`src/rtl/imem_loader_pkg.sv`:
```
// Shared types and helpers for the instruction-memory loader and the fetch-side word assembly.
package imem_loader_pkg;

    typedef enum logic [1:0] {IDLE, ACCEPT, WRITE, DONE} state_t;

    localparam int BYTES_PER_WORD = 4;

    // Big-endian lane select: lane 0 is the MSB, stored at the lowest byte address.
    function automatic logic [7:0] byte_lane(input logic [31:0] word, input logic [1:0] idx);
        logic [7:0] b;
        case (idx)
            2'd0:    b = word[31:24];
            2'd1:    b = word[23:16];
            2'd2:    b = word[15:8];
            default: b = word[7:0];
        endcase
        return b;
    endfunction

endpackage

```
`src/rtl/imem_byte_serializer.sv`:
```
// Holds one captured instruction word and steps through its four big-endian byte lanes.
module imem_byte_serializer
    import imem_loader_pkg::*;
(
    input  logic        clk,
    input  logic        rst,
    input  logic        load,
    input  logic        advance,
    input  logic [31:0] data,
    output logic [1:0]  idx,
    output logic [7:0]  byte_data,
    output logic        last_byte
);

    logic [31:0] word_reg;

    // A new word always restarts at lane 0; the index wraps naturally after the last lane.
    always_ff @(posedge clk) begin
        if (rst) begin
            word_reg <= '0;
            idx      <= '0;
        end else if (load) begin
            word_reg <= data;
            idx      <= '0;
        end else if (advance) begin
            idx <= idx + 2'd1;
        end
    end

    assign byte_data = byte_lane(word_reg, idx);
    assign last_byte = (idx == 2'(BYTES_PER_WORD - 1));

endmodule

```
`src/rtl/imem_loader.sv`:
```
// Streams 32-bit program words into the instruction memory as four big-endian byte writes each.
module imem_loader
    import imem_loader_pkg::*;
#(
    parameter int ADDR_W = 16
) (
    input  logic              clk,
    input  logic              rst,
    input  logic              start,
    input  logic [ADDR_W-1:0] base_addr,
    input  logic [ADDR_W-1:0] word_count,
    input  logic              in_valid,
    output logic              in_ready,
    input  logic [31:0]       in_data,
    output logic              mem_we,
    output logic [ADDR_W-1:0] mem_addr,
    output logic [7:0]        mem_wdata,
    output logic              busy,
    output logic              done,
    output logic              err
);

    localparam logic [ADDR_W-1:0] LAST_WORD = {{(ADDR_W-2){1'b1}}, 2'b00};

    state_t            state, state_next;
    logic [ADDR_W-1:0] cur_addr, addr_next;
    logic [ADDR_W-1:0] remaining, rem_next;
    logic              err_next;
    logic              load;
    logic [1:0]        idx;
    logic [7:0]        byte_data;
    logic              last_byte;

    imem_byte_serializer u_ser (
        .clk       (clk),
        .rst       (rst),
        .load      (load),
        .advance   (state == WRITE),
        .data      (in_data),
        .idx       (idx),
        .byte_data (byte_data),
        .last_byte (last_byte)
    );

    always_ff @(posedge clk) begin
        if (rst) begin
            state     <= IDLE;
            cur_addr  <= '0;
            remaining <= '0;
            err       <= 1'b0;
        end else begin
            state     <= state_next;
            cur_addr  <= addr_next;
            remaining <= rem_next;
            err       <= err_next;
        end
    end

    always_comb begin
        state_next = state;
        addr_next  = cur_addr;
        rem_next   = remaining;
        err_next   = err;
        load       = 1'b0;
        in_ready   = 1'b0;
        busy       = 1'b0;
        done       = 1'b0;
        mem_we     = 1'b0;
        mem_addr   = '0;
        mem_wdata  = '0;
        case (state)
            IDLE: begin
                if (start) begin
                    addr_next  = {base_addr[ADDR_W-1:2], 2'b00};
                    rem_next   = word_count;
                    err_next   = 1'b0;
                    state_next = (word_count == '0) ? DONE : ACCEPT;
                end
            end
            ACCEPT: begin
                in_ready = 1'b1;
                busy     = 1'b1;
                if (in_valid) begin
                    load       = 1'b1;
                    state_next = WRITE;
                end
            end
            WRITE: begin
                busy      = 1'b1;
                mem_we    = 1'b1;
                mem_addr  = cur_addr + ADDR_W'(idx);
                mem_wdata = byte_data;
                // Finishing the top aligned word with words still pending aborts rather than wrapping to 0.
                if (last_byte) begin
                    addr_next = cur_addr + ADDR_W'(BYTES_PER_WORD);
                    rem_next  = remaining - 1'b1;
                    if (remaining == ADDR_W'(1)) begin
                        state_next = DONE;
                    end else if (cur_addr == LAST_WORD) begin
                        err_next   = 1'b1;
                        state_next = DONE;
                    end else begin
                        state_next = ACCEPT;
                    end
                end
            end
            DONE: begin
                done       = 1'b1;
                state_next = IDLE;
            end
            default: state_next = IDLE;
        endcase
    end

endmodule

```
`config.mk`:
```
export PLATFORM = asap7
export DESIGN_NAME = imem_loader
export DESIGN_NICKNAME = d
export VERILOG_FILES = /design/src/rtl/imem_loader_pkg.sv /design/src/rtl/imem_byte_serializer.sv /design/src/rtl/imem_loader.sv
export SDC_FILE = /design/constraint.sdc
export NUM_CORES = 1
export LEC_CHECK = 0
export CORE_MARGIN = 1
export CORE_UTILIZATION = 40
export CORNER = WC
export CTS_BUF_LIST = BUFx8_ASAP7_75t_R
export DETAILED_ROUTE_END_ITERATION = 12
export DONT_BUFFER_PORTS = 1
export MAX_ROUTING_LAYER = M5
export PLACE_DENSITY = 0.68
export SLEW_MARGIN = 25
export SYNTH_ARGS = -nofsm -noshare
export SYNTH_HDL_FRONTEND = slang
export SYNTH_SLANG_ARGS = --single-unit
export TNS_END_PERCENT = 100
```
`constraint.sdc`:
```
# times in ps, capacitances in fF
create_clock -name clk -period 688 [get_ports clk]
set_input_delay 103.2 -clock clk [delete_from_list [all_inputs] [get_ports clk]]
set_output_delay 103.2 -clock clk [all_outputs]
set_load 0.5 [all_outputs]
```
==> results of run 1 <==
## final timing paths
check / to / slack [ps] / from / cells after the start
max: mem_wdata[4] / 114 / state[1]$_SDFFE_PP0P_ / 4
min: remaining[12]$_SDFFE_PP0P_ / 20 / rst / 1
max reg2reg: u_ser.word_reg[13]$_SDFFE_PP0P_ / 182 / state[1]$_SDFFE_PP0P_ / 6
min reg2reg: err$_SDFFE_PP0P_ / 79 / err$_SDFFE_PP0P_ / 1
## worst max-delay path, delay by kind of cell, from the launching register on
kind | cells | cell delay (ps)
DFF | 1 | 106
buffers and inverters | 2 | 137
AOI/OAI and AO/OA | 1 | 57
and+or+nand+nor | 1 | 86
## cells in the final DEF (no fill, tap or decap), types with 3 or more instances in the layout
| cell | count |
|---|---|
| NAND2x1 | 51 |
| AND2x2 | 12 |
| OA21x2 | 14 |
| AOI21x1 | 8 |
| AO32x1 | 6 |
| OA211x2 | 45 |
| OAI22x1 | 5 |
| AOI211x1 | 4 |
| OR4x1 | 6 |
| AO221x1 | 15 |
| INVx3 | 4 |
| AND4x1 | 8 |
| AND3x1 | 30 |
| AND5x1 | 3 |
| OAI21x1 | 13 |
| BUFx2 | 5 |
| INVx1 | 38 |
| BUFx8 | 9 |
| DFFHQNx1 | 67 |
| OR3x1 | 14 |
| OR5x1 | 3 |
| NOR2x1 | 23 |
| AO21x1 | 27 |
## metrics by stage
step | cells | area, sq um
after floorplan | 494 | 59.79
after global placement | 512 | 56.93
after detailed placement | 512 | 56.93
after CTS | 527 | 59.02
after global routing | 527 | 59.03
final | 527 | 59.03
## metal layers
| layer | up-vias | routed length [um] | track usage [%] |
|---|---|---|---|
| M3 | 290 | 547 | 13.93 |
| M4 | 61 | 186 | 4.751 |
| M2 | 2153 | 441 | 16.25 |
| M5 | 0 | 79 | 3.326 |
| M6 | 0 | 0 | - |
| M1 | 1596 | - | - |
| M7 | - | 0 | - |
## logic make-up (layout without fill, tap and decap cells)
logic type                count (synthesis)  after routing  share of synthesized area (%)
and+or+nand+nor                         160            160                          24.55
AOI/OAI and AO/OA                       145            145                          28.48
DFF                                      67             67                          32.67
buffers and inverters                   118             63                          13.17
xor gates and xnor gates                  4              4                          1.122
## power breakdown
group | switching [W] | internal (W) | leakage (nW)
logic | 0.0000302 | 0.0000268 | 448
registers | 0.00000817 | 0.000103 | 179
clock network | 0.0000359 | 0.0000381 | 37.8
total | 0.0000743 | 0.000168 | 666
## cell type report
class                      count  area [sq um]  area share, %
clock buffer                   9         1.575          2.667
clock inverter                 6        0.5103         0.8644
sequential                    67         19.54          33.09
inverter                      41         1.852          3.137
multi-input combinational    309         32.40          54.88
timing repair buffer           7        0.5978          1.013
tap                           88         2.566          4.347
==> results.yml, run 1 <==
run_status:
  status: "completed"
synthesis:
  ys_ff_latch: 67
  synth-async-reset-ratio_pct: 0
  synth_fp_nets: 562
  seq_area_frac_synth_pct: 32.67
  synth_ff_type: "DFFHQNx1"
  synth_commonest_cells: "DFFHQNx1, BUFx2, NAND2x1"
  synth_top_cell_by_area: "DFFHQNx1"
  synth_area_leaders: "DFFHQNx1, OA211x2, BUFx2, NAND2x1, AND3x1"
  synth_top_area_share_pct: 32.67
  ys_warn_count: 1
  avgSynthCellArea_sq_um: 0.1210
  synth_cell_types: 38
  syn_inst: 494
  yosysMostFrequentCell: "DFFHQNx1"
  netlist_area_sq_um: 59.79
cts:
  root_buffer: "BUFx8"
  ctsHoldBuffers: 0
  cts_resized: 0
  cts_setup_buffers: 0
  h-tree-depth: 3
  clkLatencyLatePin_ps: 77
  cts_buffers: 9
  clock-sinks: 67
  clk_path_buf_depth: 2
  path_clk_slew_ps: 24
  cts_tree: "built"
routing:
  routed_wl_mm: 1.254
  drtPass1Iterations: 4
  vias_per_cell: 7.780
  drcViolationCount: 0
  vias: 4100
  initialDrtViolationCount: 119
  wl_per_cell_um: 2.380
  drtAntennaViolNets: 0
grt:
  grt_first_pass_wirelength_mm: 1.922
  grt_max_degree: 67
  grt_use_total_pct: 10.07
  overflow: 0
  grt_pass1_vias: 3858
sta:
  finalSetupViolCount: 0
  hold_violations: 0
  slew_viol_final: 0
  worst_slew_pin_slew_ps: 212.9
  max_freq_mhz: 1743
  finClkSkew_ps: 4.360
  slew_headroom_pct: 33.47
  fin_hold_ws_ps: 19.67
  rsz0062_at_grt: "false"
  fin_ws_ps: 114.4
  period_share_pct: 83.37
  period_needed_ps: 573.6
  setup_tns_ps: 0
layout:
  drive_gt1_share_pct: 24.83
  area_growth_pct: -1.269
  nets: 503
  n_antenna_cell: 0
  final_util_pct: 40.90
  nFillCells: 709
  largest_reg_flops: 32
worst_setup_path:
  worstPathArrival_ps: 470
  required_ps: 585
  cp-start-kind: "flip-flop"
  worstPathCellList: "INVx2, NAND2x2, INVx2, OA21x2"
  cpPeakStageDelay_ps: 108
  worstSetupPathType: "reg -> out"
  critPathMostFrequentCell: "INVx2"
  crit_fanout: 25
  crit_slowest_cell: "INVx2"
  cp-end-kind: "primary output"
pwr:
  powerDensity_mw_per_mm2: 4115
  p_leak_nw: 665.5
  total_power_w: 0.0002430
  peakVddDrop_mv: 1.162
job:
  cap_viol_max_count: 0
place:
  dp_slack_ps: 198.2
  place.gp.congestion: 0.6017
  numPortBuffers: 0
  dpl.hpwl_um: 880.2
hold_path:
  hold_class: "in -> reg"
die:
  io_pins: 97
  rows: 44
  die_x_um: 14.23
  die_h_um: 14.23
  coreArea_sq_um: 144.3
  start_util_pct: 41.42
  die-area_sq_um: 202.4
No activity file was read; power rests on OpenSTA's default activity.
==> run 2: changes to the inputs <==
Settings changed: ABC_AREA set to 1, PLACE_DENSITY 0.68 to 0.7.
Clock period 688 ps to 510 ps, I/O delays scaled along.
==> run 2 against run 1 <==
Sequential share of layout area fell by 2.9 points. Via count increased by 4.7%. Critical path depth increased by 1. Die area up 2.7%. Sequential cell count stayed put. Power rose to 2.8 times the previous value. Sequential power is 120% higher. Clock power increased by 34%. Critical endpoint is now mem_wdata[5]. Largest power group is now combinational logic.
==> results.yml, run 2 <==
run_status:
  status: "completed"
grt:
  top_usage_layer: "M2"
  grt_use_total_pct: 10.14
  gr-usage-m4_pct: 5.097
  grt_pass1_vias: 4143
  grt_use_m2_pct: 15.87
  grt_first_pass_wirelength_mm: 2.050
  m3_usage_pct: 14.36
  grt_max_degree: 37
  overflow: 0
synthesis:
  seq_area_frac_synth_pct: 31.68
  ys_ff_latch: 67
  synth_area_leaders: "DFFHQNx1, OA21x2, AOI21x1, NOR2x1, NAND2x1"
  synth_ff_type: "DFFHQNx1"
  synth_fp_nets: 578
  ys_warn_count: 1
  avgSynthCellArea_sq_um: 0.1209
  synth_cell_types: 32
  synth_top_area_share_pct: 31.68
  netlist_area_sq_um: 61.67
  synth_top_cell_by_area: "DFFHQNx1"
  syn_inst: 510
  synth-async-reset-ratio_pct: 0
  yosysMostFrequentCell: "OA21x2"
  synth_commonest_cells: "OA21x2, DFFHQNx1, AOI21x1"
worst_setup_path:
  cp-end-kind: "primary output"
  worstSetupPathType: "reg -> out"
  cp-start-kind: "flip-flop"
  rrSetupSlack_ps: 53
  timing.rr.start: "state[0]$_SDFFE_PP0P_"
  endpoint: "mem_wdata[5]"
  worst_r2r_path_depth: 7
  setup.worst_path.start: "u_ser.idx[1]$_SDFFE_PP0P_"
  reg2reg_to: "cur_addr[4]$_SDFFE_PP0P_"
  required_ps: 434
  crit_fanout: 12
  worstPathArrival_ps: 405
routing:
  routed_wl_mm: 1.303
  vias: 4291
  initialDrtViolationCount: 86
  wl_per_cell_um: 2.175
  m3WireLength_um: 584
  wl_m2_um: 486
  drcViolationCount: 0
  vias_per_cell: 7.164
  drtPass1Iterations: 4
  drtAntennaViolNets: 0
  routed-wl-m4_um: 154
die:
  die-area_sq_um: 207.9
  io_pins: 97
  coreArea_sq_um: 150.2
  start_util_pct: 41.05
  die_h_um: 14.42
  rows: 45
  die_x_um: 14.42
layout:
  final_common_cell: "OA21x2"
  area_growth_pct: 4.942
  n_antenna_cell: 0
  nets: 572
  multiInputGateArea_sq_um: 36.48
  mostFrequentLayoutCells: "OA21x2, DFFHQNx1, AOI21x1, NOR2x1, INVx1"
  nFillCells: 745
  drive_gt1_share_pct: 30.26
  finalInstanceArea_sq_um: 64.72
  largest_reg_flops: 32
  final_cells: 599
  regArea_sq_um: 19.54
pwr:
  powerDensity_mw_per_mm2: 10660
  p_leak_nw: 751.7
  total_power_w: 0.0006902
  peakVddDrop_mv: 2.682
cts:
  clkLatencyLatePin_ps: 76
  clock-sinks: 67
  clk_path_buf_depth: 2
  cts_tree: "built"
  cts_buffers: 9
  root_buffer: "BUFx8"
  h-tree-depth: 3
  cts_setup_buffers: 0
  path_clk_slew_ps: 23
place:
  dpl_cell_area_sq_um: 62.48
  dpl.hpwl_um: 981.2
  dpl.cell_count: 581
  place.gp.congestion: 0.6392
  dp_slack_ps: 40.71
  numPortBuffers: 0
sta:
  finClkSkew_ps: 4.118
  rsz0062_at_grt: "false"
  hold_violations: 0
  finalSetupViolCount: 0
  fin_ws_ps: 28.41
  slew_viol_final: 0
  setup_tns_ps: 0
  worst_slew_pin_slew_ps: 187.4
  period_share_pct: 94.43
  period_needed_ps: 481.6
  max_freq_mhz: 2076
  slew_headroom_pct: 41.43
hold_path:
  hold_class: "in -> reg"
job:
  cap_viol_max_count: 0
## run 2: cell count changes in the layout (fill, tap and decap cells not counted), sizes merged, moves of 11 or more
| cell | change |
|---|---|
| AND3 | -20 |
| AO221 | -15 |
| AOI21 | +47 |
| BUF | +11 |
| INV | +15 |
| NAND2 | -14 |
| NOR2 | +31 |
| OA21 | +79 |
| OA211 | -42 |
## run 2: power by group
group          switching, W  internal (W)
clock             0.0000479     0.0000512
sequential        0.0000438      0.000200
combinational      0.000198      0.000148
## run 2: logic make-up (layout without fill, tap and decap cells)
family / after synthesis / count (layout) / share of synthesized area (%)
AO/OA/AOI/OAI: 207 / 207 / 36.62
XOR/XNOR: 5 / 5 / 1.300
buffers and inverters: 90 / 89 / 9.173
flip-flops: 67 / 67 / 31.68
AND/OR/NAND/NOR: 141 / 141 / 21.23
## run 2: worst min-delay path by stage
| stage | from | to | slack (ps) | cells after the start |
|---|---|---|---|---|
| floorplan | err$_SDFFE_PP0P_ | err$_SDFFE_PP0P_ | 76 | 1 |
| global placement | rst | remaining[11]$_SDFFE_PP0P_ | 78 | 1 |
| detailed placement | rst | remaining[11]$_SDFFE_PP0P_ | 78 | 1 |
| CTS | base_addr[9] | cur_addr[9]$_SDFFE_PP0P_ | 4 | 2 |
| global route | base_addr[9] | cur_addr[9]$_SDFFE_PP0P_ | 2 | 2 |
| finish | base_addr[9] | cur_addr[9]$_SDFFE_PP0P_ | 5 | 2 |
## run 2: worst max-delay path: stages (launching register included)
cell      delay, ps
DFFHQNx1         84
BUFx2            68
INVx1            65
OR3x1            58
OA21x2           30
AOI21x1          20
## run 2: timing repair
action,CTS,global route
hold endpoints to repair,8,0
gates resized for setup,0,0
hold buffers,2,0
## run 2: metrics by stage
step	util, %	hold WS, ps
detailed placement	41.58	77.65
finish	43.08	4.911
global route	43.08	1.620
CTS	43.08	4.388
global placement	41.58	77.94
floorplan	-	75.57
## run 2: layer usage
metal  part of all wire (%)  vias to the layer above
M1                        -                     1702
M2                       37                     2287
M3                       45                      249
M4                       12                       53
M5                      6.0                        0
M6                        0                        0
M7                        0                        -
## run 2: area by class of cell
type / count / share of cell area [%]
clock buffers: 9 / 2.433
well taps: 90 / 4.055
flip-flops and latches: 67 / 30.19
multi-input cells: 353 / 56.36
inverters: 55 / 3.875
repair buffers: 18 / 2.275
clock inverters: 7 / 0.8110
==> run 3: changes to the inputs <==
Settings changed: GPL_TIMING_DRIVEN set to 0, SYNTH_HIERARCHICAL set to 1, SYNTH_MINIMUM_KEEP_SIZE set to 0.
==> run 3 against run 2 <==
Critical path type unchanged. Count of clock-buffer cells in the layout grew 1. Design area rose by 12%. First-iteration DRC count shrank 16%. Register-to-register slack worse by 7 ps. Largest power group unchanged. Largest cell class unchanged. Cell count is 11% higher.
==> results.yml, run 3 <==
cts:
  clk_path_buf_depth: 2
  clock-sinks: 67
  cts_buffers: 9
  path_clk_slew_ps: 23
  root_buffer: "BUFx8"
  clkLatencyLatePin_ps: 77
  cts_tree: "built"
  h-tree-depth: 3
routing:
  initialDrtViolationCount: 72
  vias_per_cell: 7.116
  wl_per_cell_um: 2.337
  routed_wl_mm: 1.547
  drtAntennaViolNets: 0
  drcViolationCount: 0
  drtPass1Iterations: 3
  vias: 4711
worst_setup_path:
  required_ps: 434
  setup.worst_path.start: "state[0]$_SDFFE_PP0P_"
  worstSetupPathType: "reg -> out"
  cp-start-kind: "flip-flop"
  crit_fanout: 10
  worstPathArrival_ps: 416
  endpoint: "mem_wdata[3]"
  timing.rr.start: "state[0]$_SDFFE_PP0P_"
  reg2reg_to: "remaining[4]$_SDFFE_PP0P_"
  rrSetupSlack_ps: 46
  cp-end-kind: "primary output"
  worst_r2r_path_depth: 9
hold_path:
  hold_class: "in -> reg"
  hp-start: "in_data[24]"
synthesis:
  seq_area_frac_synth_pct: 29.10
  synth_area_leaders: "DFFHQNx1, AOI21x1, OA21x2, NOR2x1, NAND2x1"
  ys_ff_latch: 67
  synth_top_cell_by_area: "DFFHQNx1"
  yosysMostFrequentCell: "AOI21x1"
  synth_ff_type: "DFFHQNx1"
  synth_commonest_cells: "AOI21x1, DFFHQNx1, INVx1"
  ys_warn_count: 33
  synth_cell_types: 37
  synth_top_area_share_pct: 29.10
  syn_inst: 545
  synth_fp_nets: 613
  netlist_area_sq_um: 67.14
  avgSynthCellArea_sq_um: 0.1232
  synth-async-reset-ratio_pct: 0
sta:
  max_freq_mhz: 2030
  slew_headroom_pct: 62.48
  fin_hold_ws_ps: 4.854
  period_share_pct: 96.60
  finClkSkew_ps: 4.551
  finalSetupViolCount: 0
  hold_violations: 0
  worst_slew_pin_slew_ps: 120.1
  rsz0062_at_grt: "false"
  period_needed_ps: 492.7
  slew_viol_final: 0
  setup_tns_ps: 0
die:
  rows: 47
  die_x_um: 14.96
  io_pins: 97
  coreArea_sq_um: 163.8
  die_h_um: 14.96
  start_util_pct: 41.00
  die-area_sq_um: 223.7
pwr:
  powerDensity_mw_per_mm2: 9764
  peakVddDrop_mv: 2.481
  total_power_w: 0.0007106
  p_leak_nw: 881.9
place:
  numPortBuffers: 0
  dpl.hpwl_mm: 1.188
  place.gp.congestion: 0.6063
layout:
  nFillCells: 814
  n_antenna_cell: 0
  mostFrequentLayoutCells: "AOI21x1, DFFHQNx1, INVx1, NOR2x1, OA21x2"
  multiInputGateArea_sq_um: 39.73
  largest_reg_flops: 32
  regArea_sq_um: 19.54
  nets: 631
  final_common_cell: "AOI21x1"
  area_growth_pct: 8.404
  drive_gt1_share_pct: 25.88
grt:
  m3_usage_pct: 16.69
  grt_use_m2_pct: 18.84
  grt_max_degree: 19
  overflow: 0
  top_usage_layer: "M2"
  grt_use_total_pct: 11.05
  grt_first_pass_wirelength_mm: 2.396
  grt_pass1_vias: 4602
  gr-usage-m4_pct: 3.145
job:
  cap_viol_max_count: 0
run_status:
  status: "completed"
==> run 3: cell types whose count changed in the layout (fill, tap and decap cells not counted), moves of 5 or more <==
| cell | delta |
|---|---|
| AND3x1 | +26 |
| OA21x2 | -47 |
| OAI22x1 | -6 |
| OR3x1 | -9 |
| AOI21x1 | +22 |
| BUFx2 | +8 |
| OAI21x1 | +7 |
| AO21x1 | +8 |
| BUFx6f | +5 |
| AND2x2 | +12 |
| NOR3x1 | +7 |
| BUFx12f | +8 |
==> run 3: worst min path at each step <==
stage / to / slack (ps) / cells past startpoint
2_1_floorplan: err$_SDFFE_PP0P_ / 76 / 1
3_3_place_gp: err$_SDFFE_PP0P_ / 79 / 1
3_5_place_dp: err$_SDFFE_PP0P_ / 81 / 1
4_1_cts: u_ser/word_reg[25]$_SDFFE_PP0P_ / 0.5 / 2
5_1_grt: cur_addr[12]$_SDFFE_PP0P_ / 3 / 2
6_report: u_ser/word_reg[24]$_SDFFE_PP0P_ / 5 / 2
==> run 3: metrics by stage <==
stage / setup WS [ps] / cells / utilization (%) / instance area, sq um
finish: 17.34 / 662 / 44.44 / 72.78
global route: 2.433 / 662 / 44.44 / 72.78
CTS: 4.043 / 657 / 44.19 / 72.38
global placement: 45.99 / 639 / 42.67 / 69.88
detailed placement: 47.22 / 639 / 42.67 / 69.88
floorplan: 103.4 / 545 / - / 67.14
==> run 3: report_power, final <==
group | internal (W) | switching (W) | total, W
Clock | 0.0000564 | 0.0000499 | 0.000106
Combinational | 0.000156 | 0.000218 | 0.000374
Sequential | 0.000193 | 0.0000363 | 0.000230
Total | 0.000406 | 0.000304 | 0.000711
==> run 3: layer usage <==
| metal | wire length, um | share of wire [%] | vias up |
|---|---|---|---|
| M1 | - | - | 1850 |
| M2 | 605 | 39 | 2528 |
| M3 | 725 | 47 | 281 |
| M4 | 151 | 9.8 | 52 |
| M5 | 65 | 4.2 | 0 |
| M6 | 0 | 0 | 0 |
| M7 | 0 | 0 | - |
==> run 3: worst max-delay path: stages (launching register included) <==
cell and delay [ps]:
DFFHQNx1 100, BUFx2 70, BUFx3 59, BUFx2 59
AND3x1 50
==> run 3: cell families (layout without fill, tap and decap cells) <==
group | after synthesis | after routing | share of synthesized area [%]
DFF | 67 | 67 | 29.10
buffers and inverters | 100 | 123 | 11.73
xor gates and xnor gates | 3 | 3 | 0.7166
AOI/OAI and AO/OA | 192 | 192 | 31.75
and+or+nand+nor | 183 | 183 | 26.71
==> run 3: final cells by class <==
| type | instances | share of cell area [%] |
|---|---|---|
| Buffer | 38 | 6.871 |
| Clock buffer | 10 | 2.404 |
| Clock inverter | 6 | 0.6811 |
| Inverter | 61 | 4.046 |
| Multi-Input combinational cell | 378 | 54.59 |
| Sequential cell | 67 | 26.84 |
| Tap cell | 94 | 3.766 |
| Timing Repair Buffer | 8 | 0.8013 |
==> run 3: repair_timing <==
item                                    in CTS  in global routing
setup buffers                                1                  3
hold endpoints to repair                     2                  2
gates resized for setup                      6                  2
endpoints found under the setup margin      15                 13
hold buffers                                 2                  2
pin swaps                                    0                  0
